`src/rtl/vbus_2_parallel.sv`:
```
// vbus_2_parallel: rebuilds a parallel fval/lval/dval video bus from a VBUS pixel stream
module vbus_2_parallel #(
    parameter int DW_VD = 12,
    parameter int DW_VX = 4,
    parameter int LINES = 480,
    parameter int FV_LV_GAP = 4,
    parameter int H_BLANK = 16,
    parameter int V_BLANK = 32,
    localparam int BPP = DW_VD + 1
) (
    input  logic             clk,
    input  logic             rst,
    input  logic [DW_VD-1:0] s_vb_dat,
    input  logic             s_vb_val,
    output logic             s_vb_rdy,
    input  logic [DW_VX-1:0] s_vb_aux,
    output logic             fval,
    output logic             lval,
    output logic             dval,
    output logic [BPP-1:0]   pix_data,
    output logic             frm_err
);
    localparam int LCW = $clog2(LINES + 1);
    localparam int BMAX_FH = (FV_LV_GAP > H_BLANK) ? FV_LV_GAP : H_BLANK;
    localparam int BMAX = (BMAX_FH > V_BLANK) ? BMAX_FH : V_BLANK;
    localparam int BCW = $clog2(BMAX + 1);
    localparam logic [BCW-1:0] FRONT_END = BCW'(FV_LV_GAP - 1);
    localparam logic [BCW-1:0] HB_END = BCW'(H_BLANK - 1);
    localparam logic [BCW-1:0] VB_END = BCW'(V_BLANK);
    localparam logic [LCW-1:0] LAST_LINE = LCW'(LINES);

    typedef enum logic [2:0] {IDLE, FRONT, LINE, HBLANK, VBLANK} state_t;

    state_t state;
    logic [LCW-1:0] line_cnt;
    logic [LCW-1:0] line_cnt_nxt;
    logic [BCW-1:0] cnt;
    logic [BCW-1:0] blank_end;
    logic first;
    logic sof;
    logic eol;
    logic xfer;
    logic bdone;
    logic unused_aux;

    assign sof = s_vb_aux[0];
    assign eol = s_vb_aux[1];
    assign unused_aux = ^s_vb_aux[DW_VX-1:3];
    assign xfer = (state == LINE) && s_vb_val;
    assign line_cnt_nxt = line_cnt + 1'b1;
    // VBLANK runs one cycle longer than V_BLANK so fval stays low at least V_BLANK+1 cycles
    assign blank_end = (state == FRONT) ? FRONT_END : (state == HBLANK) ? HB_END : VB_END;
    assign bdone = cnt == blank_end;
    // IDLE swallows non-SOF beats; a SOF beat is held until the line phase
    assign s_vb_rdy = !rst && ((state == LINE) || ((state == IDLE) && s_vb_val && !sof));

    // Frame/line sequencer with registered video outputs; fval and lval fall one cycle after the state leaves
    always_ff @(posedge clk or posedge rst) begin
        if (rst) begin
            state <= IDLE;
            line_cnt <= '0;
            cnt <= '0;
            first <= 1'b0;
            fval <= 1'b0;
            lval <= 1'b0;
            dval <= 1'b0;
            frm_err <= 1'b0;
            pix_data <= '0;
        end else begin
            dval <= xfer;
            frm_err <= 1'b0;
            if (xfer) pix_data <= {s_vb_aux[2], s_vb_dat};
            case (state)
                IDLE: begin
                    if (s_vb_val) begin
                        if (sof) begin
                            state <= FRONT;
                            fval <= 1'b1;
                            line_cnt <= '0;
                            cnt <= '0;
                            first <= 1'b1;
                        end else begin
                            frm_err <= 1'b1;
                        end
                    end
                end
                FRONT: begin
                    if (bdone) begin
                        state <= LINE;
                        cnt <= '0;
                    end else begin
                        cnt <= cnt + 1'b1;
                    end
                end
                LINE: begin
                    if (s_vb_val) begin
                        lval <= 1'b1;
                        first <= 1'b0;
                        if (sof && !first) frm_err <= 1'b1;
                        if (eol) begin
                            line_cnt <= line_cnt_nxt;
                            cnt <= '0;
                            state <= (line_cnt_nxt == LAST_LINE) ? VBLANK : HBLANK;
                        end
                    end
                end
                HBLANK: begin
                    lval <= 1'b0;
                    if (!bdone) begin
                        cnt <= cnt + 1'b1;
                    end else if (s_vb_val) begin
                        cnt <= '0;
                        if (sof) begin
                            frm_err <= 1'b1;
                            state <= VBLANK;
                        end else begin
                            state <= LINE;
                        end
                    end
                end
                VBLANK: begin
                    lval <= 1'b0;
                    fval <= 1'b0;
                    if (bdone) begin
                        state <= IDLE;
                        cnt <= '0;
                    end else begin
                        cnt <= cnt + 1'b1;
                    end
                end
                default: state <= IDLE;
            endcase
        end
    end
endmodule

```
`config.mk`:
```
export PLATFORM = asap7
export DESIGN_NAME = vbus_2_parallel
export DESIGN_NICKNAME = d
export VERILOG_FILES = /design/src/rtl/vbus_2_parallel.sv
export SDC_FILE = /design/constraint.sdc
export NUM_CORES = 1
export LEC_CHECK = 0
export BUFFER_PORTS_ARGS = -buffer_cell BUFx2_ASAP7_75t_R
export CAP_MARGIN = 20
export CELL_PAD_IN_SITES_DETAIL_PLACEMENT = 1
export CELL_PAD_IN_SITES_GLOBAL_PLACEMENT = 2
export CORE_MARGIN = 1
export CORE_UTILIZATION = 41
export CORNER = BC
export DETAILED_ROUTE_END_ITERATION = 10
export GPL_TIMING_DRIVEN = 0
export PLACE_DENSITY_LB_ADDON = 0.1
export SKIP_LAST_GASP = 1
export SLEW_MARGIN = 20
export SYNTH_ARGS = -nofsm -noshare
export SYNTH_HDL_FRONTEND = slang
export SYNTH_SLANG_ARGS = --single-unit
export TNS_END_PERCENT = 10
```
`constraint.sdc`:
```
# times in ps, capacitances in fF
create_clock -name clk -period 430 [get_ports clk]
set_clock_uncertainty 10 [all_clocks]
set_input_delay 64.5 -clock clk [delete_from_list [all_inputs] [get_ports clk]]
set_output_delay 64.5 -clock clk [all_outputs]
set_load 1 [all_outputs]
```
Word level (Yosys, flattened, before mapping)

Cells that the tools add are included.

Register bits after elaboration: 36
Bits of input ports: 19
Output and inout bits: 18
Logic and storage cells: 89

Add/subtract/negate cells: 2
Equality and inequality tests: 15
Muxes and demuxes: 41
Reduce and logical (&&, ||, !) cells: 22

Operator list:

| cell                | count |
|---|---|
| $mux 6              | 9 |
| $mux 9              | 4 |
| $mux 3              | 10 |
| $pmux 6 s4          | 1 |
| $pmux 9 s2          | 1 |
| $ne 2x2->1 const B  | 8 |
| $pmux 3 s5          | 1 |
| $mux 1              | 11 |
| $add 9x1->9 const B | 1 |
| $eq 9x9->1 const B  | 1 |
| $reduce_and 8->1    | 1 |
| $add 6x1->6 const B | 1 |
| $eq 3x2->1 const B  | 2 |
| $eq 6x6->1          | 1 |
| $pmux 1 s2          | 3 |
| $reduce_and 6->1    | 1 |
| $reduce_bool 2->1   | 3 |
| $logic_and 1x1->1   | 5 |
| $reduce_and 5->1    | 1 |
| $reduce_and 4->1    | 1 |
| $reduce_bool 4->1   | 1 |
| $reduce_or 2->1     | 2 |
| $eq 3x1->1 const B  | 1 |
| $eq 3x3->1 const B  | 1 |
| other kinds (7)     | 9 |

Depth between registers and ports, before layout

Gate-level depths: netlist (run 1).

Word-level depth: 6
Mapped depth: 7
Depth with buffers taken out: 5

Worst setup path after synthesis (run 1)

No wires, ideal clock.

Kind: input to output
Start point: in rst
End point: out s_vb_rdy
Arrival time: 180.7 ps
Data required time: 355.5 ps
Slack: 174.8 ps
Cell stages on the path: 2
Path buffers: 0
Path through: INVx1 -> AND3x1

Cells in the longest elaborated chain, start to end: 2

RTL lines:

| element                          | RTL line | source |
|---|---|---|
| from (decl)                      | 12       | `input logic rst,` |
| $logic_not 1->1 (no source line) | --       |  |
| $logic_and 1x1->1                | 55       | `assign s_vb_rdy = !rst && ((state == LINE) \|\| ((state == IDLE) && s_vb_val && !sof));` |
| to (decl)                        | 15       | `output logic s_vb_rdy,` |

No other way between the ends.

Final worst setup path (run 1)

Start point: reg state[1]
End point: out s_vb_rdy

Cells in the longest elaborated chain, start to end: 5
Elaborated cells between the ends (all ways): 6
Classes of those cells: eq/ne (1); reduce/logical (5)

RTL lines:

| element                         | RTL line | source |
|---|---|---|
| from (decl)                     | 34       | `state_t state;` |
| from (signal assigned)          | 103      | `state <= (line_cnt_nxt == LAST_LINE) ? VBLANK : HBLANK;` |
| $logic_not 3->1                 | 55       |  |
| $logic_and 1x1->1 (2 in series) | 55       |  |
| $logic_or 1x1->1 *              | 55       |  |
| $logic_and 1x1->1 *             | 55       |  |

Every way passes the cells marked *; elsewhere a longest branch is shown, timed or not.

==> impl_metrics.tcl, run 1 <==
set metrics [dict create \
    pre_cts_ws_ps 127 \
    slowest_delay_ps 59 \
    port_buffers 35 \
    drive_gt1_frac 0.392 \
    rr_endpoint "cnt[5]" \
    htree_levels 2 \
    worstSetupPathType "reg2out" \
    reg2reg_slack_ps 200 \
    worstPathArrival_ps 188 \
    tightest_slew_ps 77.1 \
    cts_buffer_depth 2 \
    hold_viol 0 \
    fillers 510 \
    clkTransAtPathRegs_ps 23 \
    die_area_um2 112 \
    syn_to_final_growth_pct 23.2 \
    mostFrequentLayoutCells "BUFx2 (44), INVx1 (36), DFFASRHQNx1 (36), TIEHIx1 (36), OA21x2 (25)" \
    hold_class "in2async" \
    wl_per_cell_um 1.65 \
    synth_comb_area_leader "simple AND/OR/NAND/NOR gates" \
    synth_compound_area_frac 0.219 \
    cts_setup_buffers 0 \
    final_nets 312 \
    post_synth_instance_area_um2 30.1 \
    synth_xor_area_frac 0.0160 \
    synth_adder_area_share 0 \
    setup_viol 0 \
    status "completed" \
    ys_seq_elements 36 \
    finalMaxSlewViolations 0 \
    crit_slowest_cell "DFFASRHQNx1" \
    gp_congestion 0.499 \
    final_common_cell "BUFx2" \
    ant_nets 0 \
    cts_tree "built" \
    cts_root_buf "BUFx2" \
    grt_max_degree 38 \
    reg2reg_from "state[1]" \
    grt_pass1_vias 2041 \
    hpwl_um 435 \
    fin_setup_tns_ps 0 \
    cts_made_buffers 5 \
    path_cells "INVx1 > AO21x1 > AND3x1 > BUFx2" \
    worstPathMaxFanout 10 \
    p_leak_nw 18.0 \
    clk_latency_ps 38 \
    fmax_mhz 3810 \
    end_kind "output port" \
    drc 0 \
    reg2reg_depth 5 \
    grt_pass1_wl_um 950 \
    fin_crit_ps 262 \
    fin_crit_sh 0.610 \
    core_area_um2 71.4 \
    yosysSeqAreaShare 0.453 \
    postCtsResizedCells 0 \
    diodes 0 \
    die_h_um 10.6 \
    drt-total-wl_um 585 \
    yosys.area_share.simple 0.228 \
    vias_per_cell 6.28 \
    ys_types 32 \
    cts_sinks 36 \
    first_pass_iters 2 \
    grt_overflow 0 \
    num_rows 31 \
    avgSynthCellArea_um2 0.141 \
    ys.warnings.count 1 \
    synthCells 214 \
    rsz0062_at_grt "no" \
    drt_first_iter_violations 24 \
    cap_violations 0 \
    timing.final.ws_setup_ps 168 \
    vdd_drop_max_v 0.00308 \
    vias 2228 \
    cts_hold_buf 0 \
    io_pins 37 \
    required_ps 356 \
    start_util 0.422 \
    powerDensity_mw_per_mm2 18600 \
    cp-start-kind "flip-flop" \
    grt.total_usage 0.0662 \
    die_w_um 10.6 \
    slew_headroom 0.759 \
]
==> how the worst max path moves through the flow <==
stage,from,endpoint,cells past startpoint
floorplan,rst,s_vb_rdy,2
global placement,rst,s_vb_rdy,4
detailed placement,rst,s_vb_rdy,4
CTS,rst,s_vb_rdy,4
global route,state[1],s_vb_rdy,4
finish,state[1],s_vb_rdy,4
==> layout make-up <==
type | count | area, um^2 | area share
Clock buffer | 7 | 0.714 | 0.0193
Tie cell | 36 | 1.57 | 0.0425
Inverter | 36 | 1.57 | 0.0425
Sequential cell | 36 | 13.6 | 0.368
Buffer | 9 | 0.904 | 0.0244
Multi-Input combinational cell | 132 | 13.9 | 0.376
Timing Repair Buffer | 37 | 2.93 | 0.0790
Tap cell | 62 | 1.81 | 0.0487
==> sequential cells by signal (all words and copies together) (netlist names) <==
name and flops:
cnt 6, dval 1, first 1, frm_err 1, fval 1, line_cnt 9
lval 1, pix_data 13, state 3
==> metal layers <==
layer | share of wire | GRT usage | routed length, um | up-vias
M7 | 0 | 0 | 0 | -
M6 | 0 | 0 | 0 | 0
M5 | 0.021 | 0.0167 | 12 | 0
M4 | 0.082 | 0.0223 | 48 | 14
M3 | 0.44 | 0.120 | 258 | 98
M2 | 0.45 | 0.166 | 265 | 1260
M1 | - | - | - | 856
==> synth_stat cells, drive strengths merged <==
cell type / count / area, um^2
NOR2: 1 / 0.0875
AO32: 3 / 0.350
AOI221: 1 / 0.204
OAI21: 6 / 0.700
OR3: 11 / 0.962
AO31: 1 / 0.233
OR5: 4 / 0.467
AO21: 5 / 0.437
XOR2: 2 / 0.321
AND4: 4 / 0.408
OA21: 25 / 2.55
INV: 36 / 1.57
OR4: 8 / 0.816
NAND2: 12 / 1.05
TIEHI: 1 / 0.0437
XNOR2: 1 / 0.160
BUF: 9 / 0.904
AO221: 4 / 0.583
AND3: 7 / 0.612
AOI21: 1 / 0.117
DFFASRHQN: 36 / 13.6
OR2: 16 / 1.40
OA222: 1 / 0.175
AND2: 10 / 0.933
AO211: 2 / 0.467
OAI22: 2 / 0.292
OA211: 3 / 0.350
AND5: 1 / 0.117
OA22: 1 / 0.146
==> worst max-delay path, delay by kind of cell, from the launching register on <==
family,cells,cell delay (ps)
compound gates,1,19
flops,1,59
buf+inv,2,53
simple gates,1,18
==> metrics by stage <==
step	power [mW]	utilization	area (um^2)	hold WS (ps)	cells
final	0.688	0.519	37.1	29.0	355
after detailed placement	0.616	0.504	36.0	38.7	346
after floorplan	0.547	-	31.6	37.0	249
after global placement	0.613	0.504	36.0	38.6	346
after CTS	0.691	0.514	36.7	38.5	353
after global routing	0.715	0.519	37.1	29.4	355
==> cell families (layout without fill, tap and decap cells) <==
group | Yosys count | count (layout)
XOR/XNOR | 3 | 3
AO/OA/AOI/OAI | 55 | 55
buffers and inverters | 45 | 89
flip-flops | 36 | 36
AND/OR/NAND/NOR | 74 | 74
other | 1 | 36
==> power by group <==
| part | internal (mW) | switching, mW | total, mW |
|---|---|---|---|
| logic | 0.185 | 0.175 | 0.360 |
| clock network | 0.0365 | 0.0396 | 0.0762 |
| registers | 0.209 | 0.0428 | 0.252 |
Note: power is estimated with default switching activity, not from simulation.
==> run 2, diff against run 1 <==
ABC_AREA = 1   (was default)
CORE_UTILIZATION = 38   (was 41)
clock period = 245 ps   (was 430 ps; I/O delays follow)
==> impl_metrics.tcl, run 2 <==
set metrics [dict create \
    status "completed" \
    wl_per_cell_um 1.57 \
    ys_async_sr_fraction 1.00 \
    final_nets 355 \
    drt_first_iter_violations 51 \
    hold_class "in2reg" \
    clkTransAtPathRegs_ps 24 \
    required_ps 260 \
    grt_max_degree 15 \
    postPlaceCellArea_um2 39.2 \
    vias 2249 \
    p_leak_nw 19.7 \
    final_util 0.485 \
    cp-start-kind "flip-flop" \
    worstPathMaxFanout 8 \
    grt_pass1_vias 2352 \
    grt_pass1_wl_um 1080 \
    die_w_um 11.3 \
    comb_power_share 0.586 \
    crit_family "simple AND/OR/NAND/NOR gates" \
    avgSynthCellArea_um2 0.136 \
    worstSetupPathType "reg2reg" \
    reg_top3 "pix_data (13), line_cnt (9), cnt (6)" \
    finalMaxSlewViolations 0 \
    path_buf_inv 2 \
    port_buffers 35 \
    p_sw_mw 0.578 \
    synthCells 241 \
    ys.warnings.count 1 \
    worstPathArrival_ps 253 \
    core_area_um2 84.8 \
    end_kind "flip-flop" \
    mostFrequentLayoutCells "BUFx2 (58), INVx1 (40), DFFASRHQNx1 (36), TIEHIx1 (36), NOR2x1 (32)" \
    hpwl_um 506 \
    drt-total-wl_um 633 \
    synth_top_area_frac 0.416 \
    cts_buffer_depth 2 \
    largest_reg_flops 13 \
    powerDensity_mw_per_mm2 30700 \
    io_pins 37 \
    post_synth_instance_area_um2 32.8 \
    clk_latency_ps 38 \
    htree_levels 2 \
    power_frac_seq 0.308 \
    diodes 0 \
    synthTopCellsByCount "INVx1 (41), DFFASRHQNx1 (36), NOR2x1 (32)" \
    hold_viol 0 \
    gp_congestion 0.534 \
    finalInstanceArea_um2 41.1 \
    synth-main-ff-cell "DFFASRHQNx1" \
    slowest_delay_ps 49 \
    synth_top_area_cell "DFFASRHQNx1" \
    crit_slowest_cell "DFFASRHQNx1" \
    num_rows 34 \
    tightest_slew_ps 80.7 \
    cts_made_buffers 5 \
    holdWs_ps 5.14 \
    vias_per_cell 5.57 \
    regMostFlops "pix_data" \
    slew_headroom 0.748 \
    vdd_drop_max_v 0.00462 \
    clkPwrFrac 0.105 \
    grt.total_usage 0.0670 \
    yosysSeqAreaShare 0.416 \
    fin_crit_sh 0.969 \
    cts_tree "built" \
    die_h_um 11.3 \
    syn_to_final_growth_pct 25.3 \
    final_common_cell "BUFx2" \
    drc 0 \
    cap_violations 0 \
    ys_types 29 \
    drive_gt1_frac 0.301 \
    swShare 0.458 \
    fmax_mhz 4210 \
    synth_area_leaders "DFFASRHQNx1 (42%), NOR2x1 (8.5%), NAND2x1 (5.9%)" \
    p_int_mw 0.685 \
    ant_nets 0 \
    setup_viol 0 \
    grt_overflow 0 \
    cts_root_buf "BUFx2" \
    cts_sinks 36 \
    power_mw 1.26 \
    yosysMostFrequentCell "INVx1" \
    first_pass_iters 3 \
    rsz0062_at_grt "yes" \
    path_cells "BUFx3 > INVx2 > NOR2x2 > NAND2x2 > NAND2x1 > OAI21x1 > AND2x2 > AOI21x1 > NAND2x1 > OAI21x1" \
    die_area_um2 128 \
    fin_crit_ps 237 \
    ys_seq_elements 36 \
    start_util 0.387 \
]
==> run 2: cells by family after synthesis <==
family          Yosys count  synth area share
compound gates           54             0.174
xor+xnor                  8            0.0391
buf+inv                  50            0.0750
flops                    36             0.416
other cells               1           0.00133
simple gates             92             0.295
==> run 2: routing by layer <==
layer / vias up / global-route usage / share of wire / wire (um)
M2: 1235 / 0.148 / 0.40 / 254
M1: 910 / - / - / -
M4: 28 / 0.0168 / 0.057 / 36
M5: 0 / 0.0241 / 0.041 / 26
M7: - / 0 / 0 / 0
M3: 76 / 0.138 / 0.50 / 316
M6: 0 / 0 / 0 / 0
==> run 2: cell type report <==
class	count	area, um^2
Sequential cell	36	13.6
Timing Repair Buffer	53	4.10
Inverter	45	2.08
Fill cell	602	43.6
Clock buffer	7	0.671
Tap cell	68	1.98
Buffer	5	0.394
Multi-Input combinational cell	154	16.7
Tie cell	36	1.57
==> run 2: worst reg2reg max path: cells and delay by family, from the launching register on <==
| kind | cells | stage delay [ps] |
|---|---|---|
| simple gates | 5 | 83 |
| compound gates | 3 | 54 |
| buf+inv | 2 | 30 |
| flops | 1 | 49 |
==> run 2: stage by stage <==
| stage | cells | TNS (ps) | worst slack [ps] |
|---|---|---|---|
| 6_report | 404 | 0 | 7.55 |
| 4_1_cts | 403 | 0 | 6.79 |
| 2_1_floorplan | 276 | 0 | 28.2 |
| 3_5_place_dp | 381 | 0 | 8.79 |
| 3_3_place_gp | 379 | -30.5 | -30.5 |
| 5_1_grt | 404 | -0.154 | -0.154 |
==> run 2: timing repair <==
item                                   4_1_cts  5_1_grt
setup buffers                                2        0
setup endpoints to repair                    1        1
pin swaps                                    0        1
endpoints found under the hold margin       13        2
hold buffers                                13        1
gates resized for setup                      1        0
==> run 2: power groups by stage <==
| stage | logic [mW] | registers, mW | clock network [mW] |
|---|---|---|---|
| 3_5_place_dp | 0.724 | 0.407 | 0 |
| 6_report | 0.740 | 0.389 | 0.133 |
| 2_1_floorplan | 0.601 | 0.399 | 0 |
| 5_1_grt | 0.785 | 0.395 | 0.143 |
| 3_3_place_gp | 0.717 | 0.405 | 0 |
| 4_1_cts | 0.751 | 0.390 | 0.137 |
==> run 2: path summary, 6_finish.rpt <==
check / start / endpoint / slack, ps / cells past startpoint
worst max-delay path: state[2] / cnt[1] / 8 / 10
worst min-delay path: s_vb_val / lval / 5 / 2
worst max register to register: state[2] / cnt[1] / 8 / 10
worst min register to register: first / first / 29 / 1
max in group asynchronous: rst / cnt[0] / 154 / 4
min in group asynchronous: rst / pix_data[7] / 14 / 3
==> run 3, diff against run 2 <==
PLACE_DENSITY = 0.79   (was default)
PLACE_DENSITY_LB_ADDON = default   (was 0.1)
==> impl_metrics.tcl, run 3 (synthesis results as in run 2) <==
set metrics [dict create \
    numPlacedInstances 381 \
    wl_per_cell_um 1.54 \
    path_buf_inv 2 \
    die_area_um2 128 \
    finalMaxSlewViolations 0 \
    crit_family "simple AND/OR/NAND/NOR gates" \
    p_sw_mw 0.587 \
    core_area_um2 84.8 \
    vdd_drop_max_v 0.00692 \
    cts_root_buf "BUFx2" \
    power_frac_seq 0.305 \
    reg2reg_from "state[2]" \
    grt_pass1_wl_um 1040 \
    worstPathArrival_ps 251 \
    pre_cts_ws_ps 8.99 \
    drt_first_iter_violations 35 \
    p_leak_nw 19.7 \
    regMostFlops "pix_data" \
    hpwl_um 489 \
    hold_class "in2async" \
    start_util 0.387 \
    reg2reg_depth 10 \
    cts_tree "built" \
    worstPathMaxFanout 8 \
    die_w_um 11.3 \
    comb_power_share 0.583 \
    cap_violations 0 \
    reg2reg_slack_ps 10 \
    postPlaceCellArea_um2 39.2 \
    status "completed" \
    drive_gt1_frac 0.301 \
    grt_pass1_vias 2287 \
    cts_sinks 36 \
    grt_max_degree 17 \
    p_int_mw 0.685 \
    rr_endpoint "cnt[3]" \
    reg_top3 "pix_data (13), line_cnt (9), cnt (6)" \
    power_mw 1.27 \
    path_cells "BUFx3 > INVx2 > NOR2x2 > NAND2x2 > NAND2x1 > OAI21x1 > AND2x2 > AOI21x1 > NAND2x1 > OAI21x1" \
    tightest_slew_ps 90.9 \
    swShare 0.462 \
    crit_slowest_cell "DFFASRHQNx1" \
    fmax_mhz 4250 \
    clkTransAtPathRegs_ps 29 \
    rsz0062_at_grt "yes" \
    hold_viol 0 \
    num_rows 34 \
    mostFrequentLayoutCells "BUFx2 (56), INVx1 (40), DFFASRHQNx1 (36), TIEHIx1 (36), NOR2x1 (32)" \
    timing.final.ws_setup_ps 9.55 \
    grt_overflow 0 \
    holdWs_ps 0.817 \
    cts_made_buffers 5 \
    clk_latency_ps 40 \
    first_pass_iters 2 \
    grt.total_usage 0.0645 \
    diodes 0 \
    clkPwrFrac 0.112 \
    vias_per_cell 5.49 \
    fin_cells 404 \
    ant_nets 0 \
    gp_congestion 0.503 \
    vias 2216 \
    fin_setup_tns_ps 0 \
    setup_viol 0 \
    die_h_um 11.3 \
    end_kind "flip-flop" \
    drc 0 \
    worstSetupPathType "reg2reg" \
    cts_buffer_depth 2 \
    required_ps 260 \
    largest_reg_flops 13 \
    fin_crit_sh 0.961 \
    powerDensity_mw_per_mm2 30900 \
    htree_levels 2 \
    cp-start-kind "flip-flop" \
    syn_to_final_growth_pct 25.3 \
    slowest_delay_ps 49 \
    finalInstanceArea_um2 41.1 \
    slew_headroom 0.716 \
    fin_crit_ps 235 \
    drt-total-wl_um 623 \
    port_buffers 35 \
    final_nets 354 \
    final_util 0.485 \
    io_pins 37 \
    final_common_cell "BUFx2" \
]
## run 3: cell types whose count changed in the layout (fill, tap and decap cells not counted), sizes merged
cell	change
BUF	-2
INV	+2
## run 3: worst reg2reg max path, stage delays in order (launching register included)
cell	delay, ps
DFFASRHQNx1	49
BUFx3	20
INVx2	10
NOR2x2	15
NAND2x2	15
NAND2x1	13
OAI21x1	15
AND2x2	21
AOI21x1	32
NAND2x1	15
OAI21x1	8
## run 3: routing by layer
metal	GRT usage	up-vias	wire length [um]
M2	0.143	1229	254
M3	0.137	63	320
M7	0	-	0
M6	0	0	0
M4	0.0152	15	36
M5	0.0181	0	12
M1	-	909	-
## run 3: power groups by stage
| stage | sequential (mW) | clock, mW | combinational, mW |
|---|---|---|---|
| global route | 0.394 | 0.152 | 0.783 |
| CTS | 0.389 | 0.146 | 0.750 |
| finish | 0.388 | 0.142 | 0.742 |
| floorplan | 0.399 | 0 | 0.601 |
| detailed placement | 0.406 | 0 | 0.721 |
| global placement | 0.404 | 0 | 0.714 |
## run 3: cell type report
type,count,area (um^2)
Tie cell,36,1.57
Multi-Input combinational cell,154,16.7
Inverter,45,2.08
Buffer,5,0.394
Fill cell,601,43.6
Clock buffer,6,0.598
Clock inverter,2,0.160
Sequential cell,36,13.6
Timing Repair Buffer,52,4.02
Tap cell,68,1.98
## run 3: what timing repair did
action	in CTS	in global routing
resized for setup	1	0
endpoints found under the hold margin	13	0
hold buffers	13	0
pin swaps	0	2
setup buffers	2	0
setup endpoints to repair	1	2
## run 3: worst max-delay path by stage
stage / startpoint / endpoint / slack (ps) / cells after the start
after CTS: state[2] / cnt[1] / 6 / 10
final: state[2] / cnt[3] / 10 / 10
after floorplan: state[2] / cnt[3] / 28 / 9
after global routing: state[2] / state[1] / -0.9 / 10
after detailed placement: state[2] / cnt[1] / 9 / 9
after global placement: rst / s_vb_rdy / -27 / 4
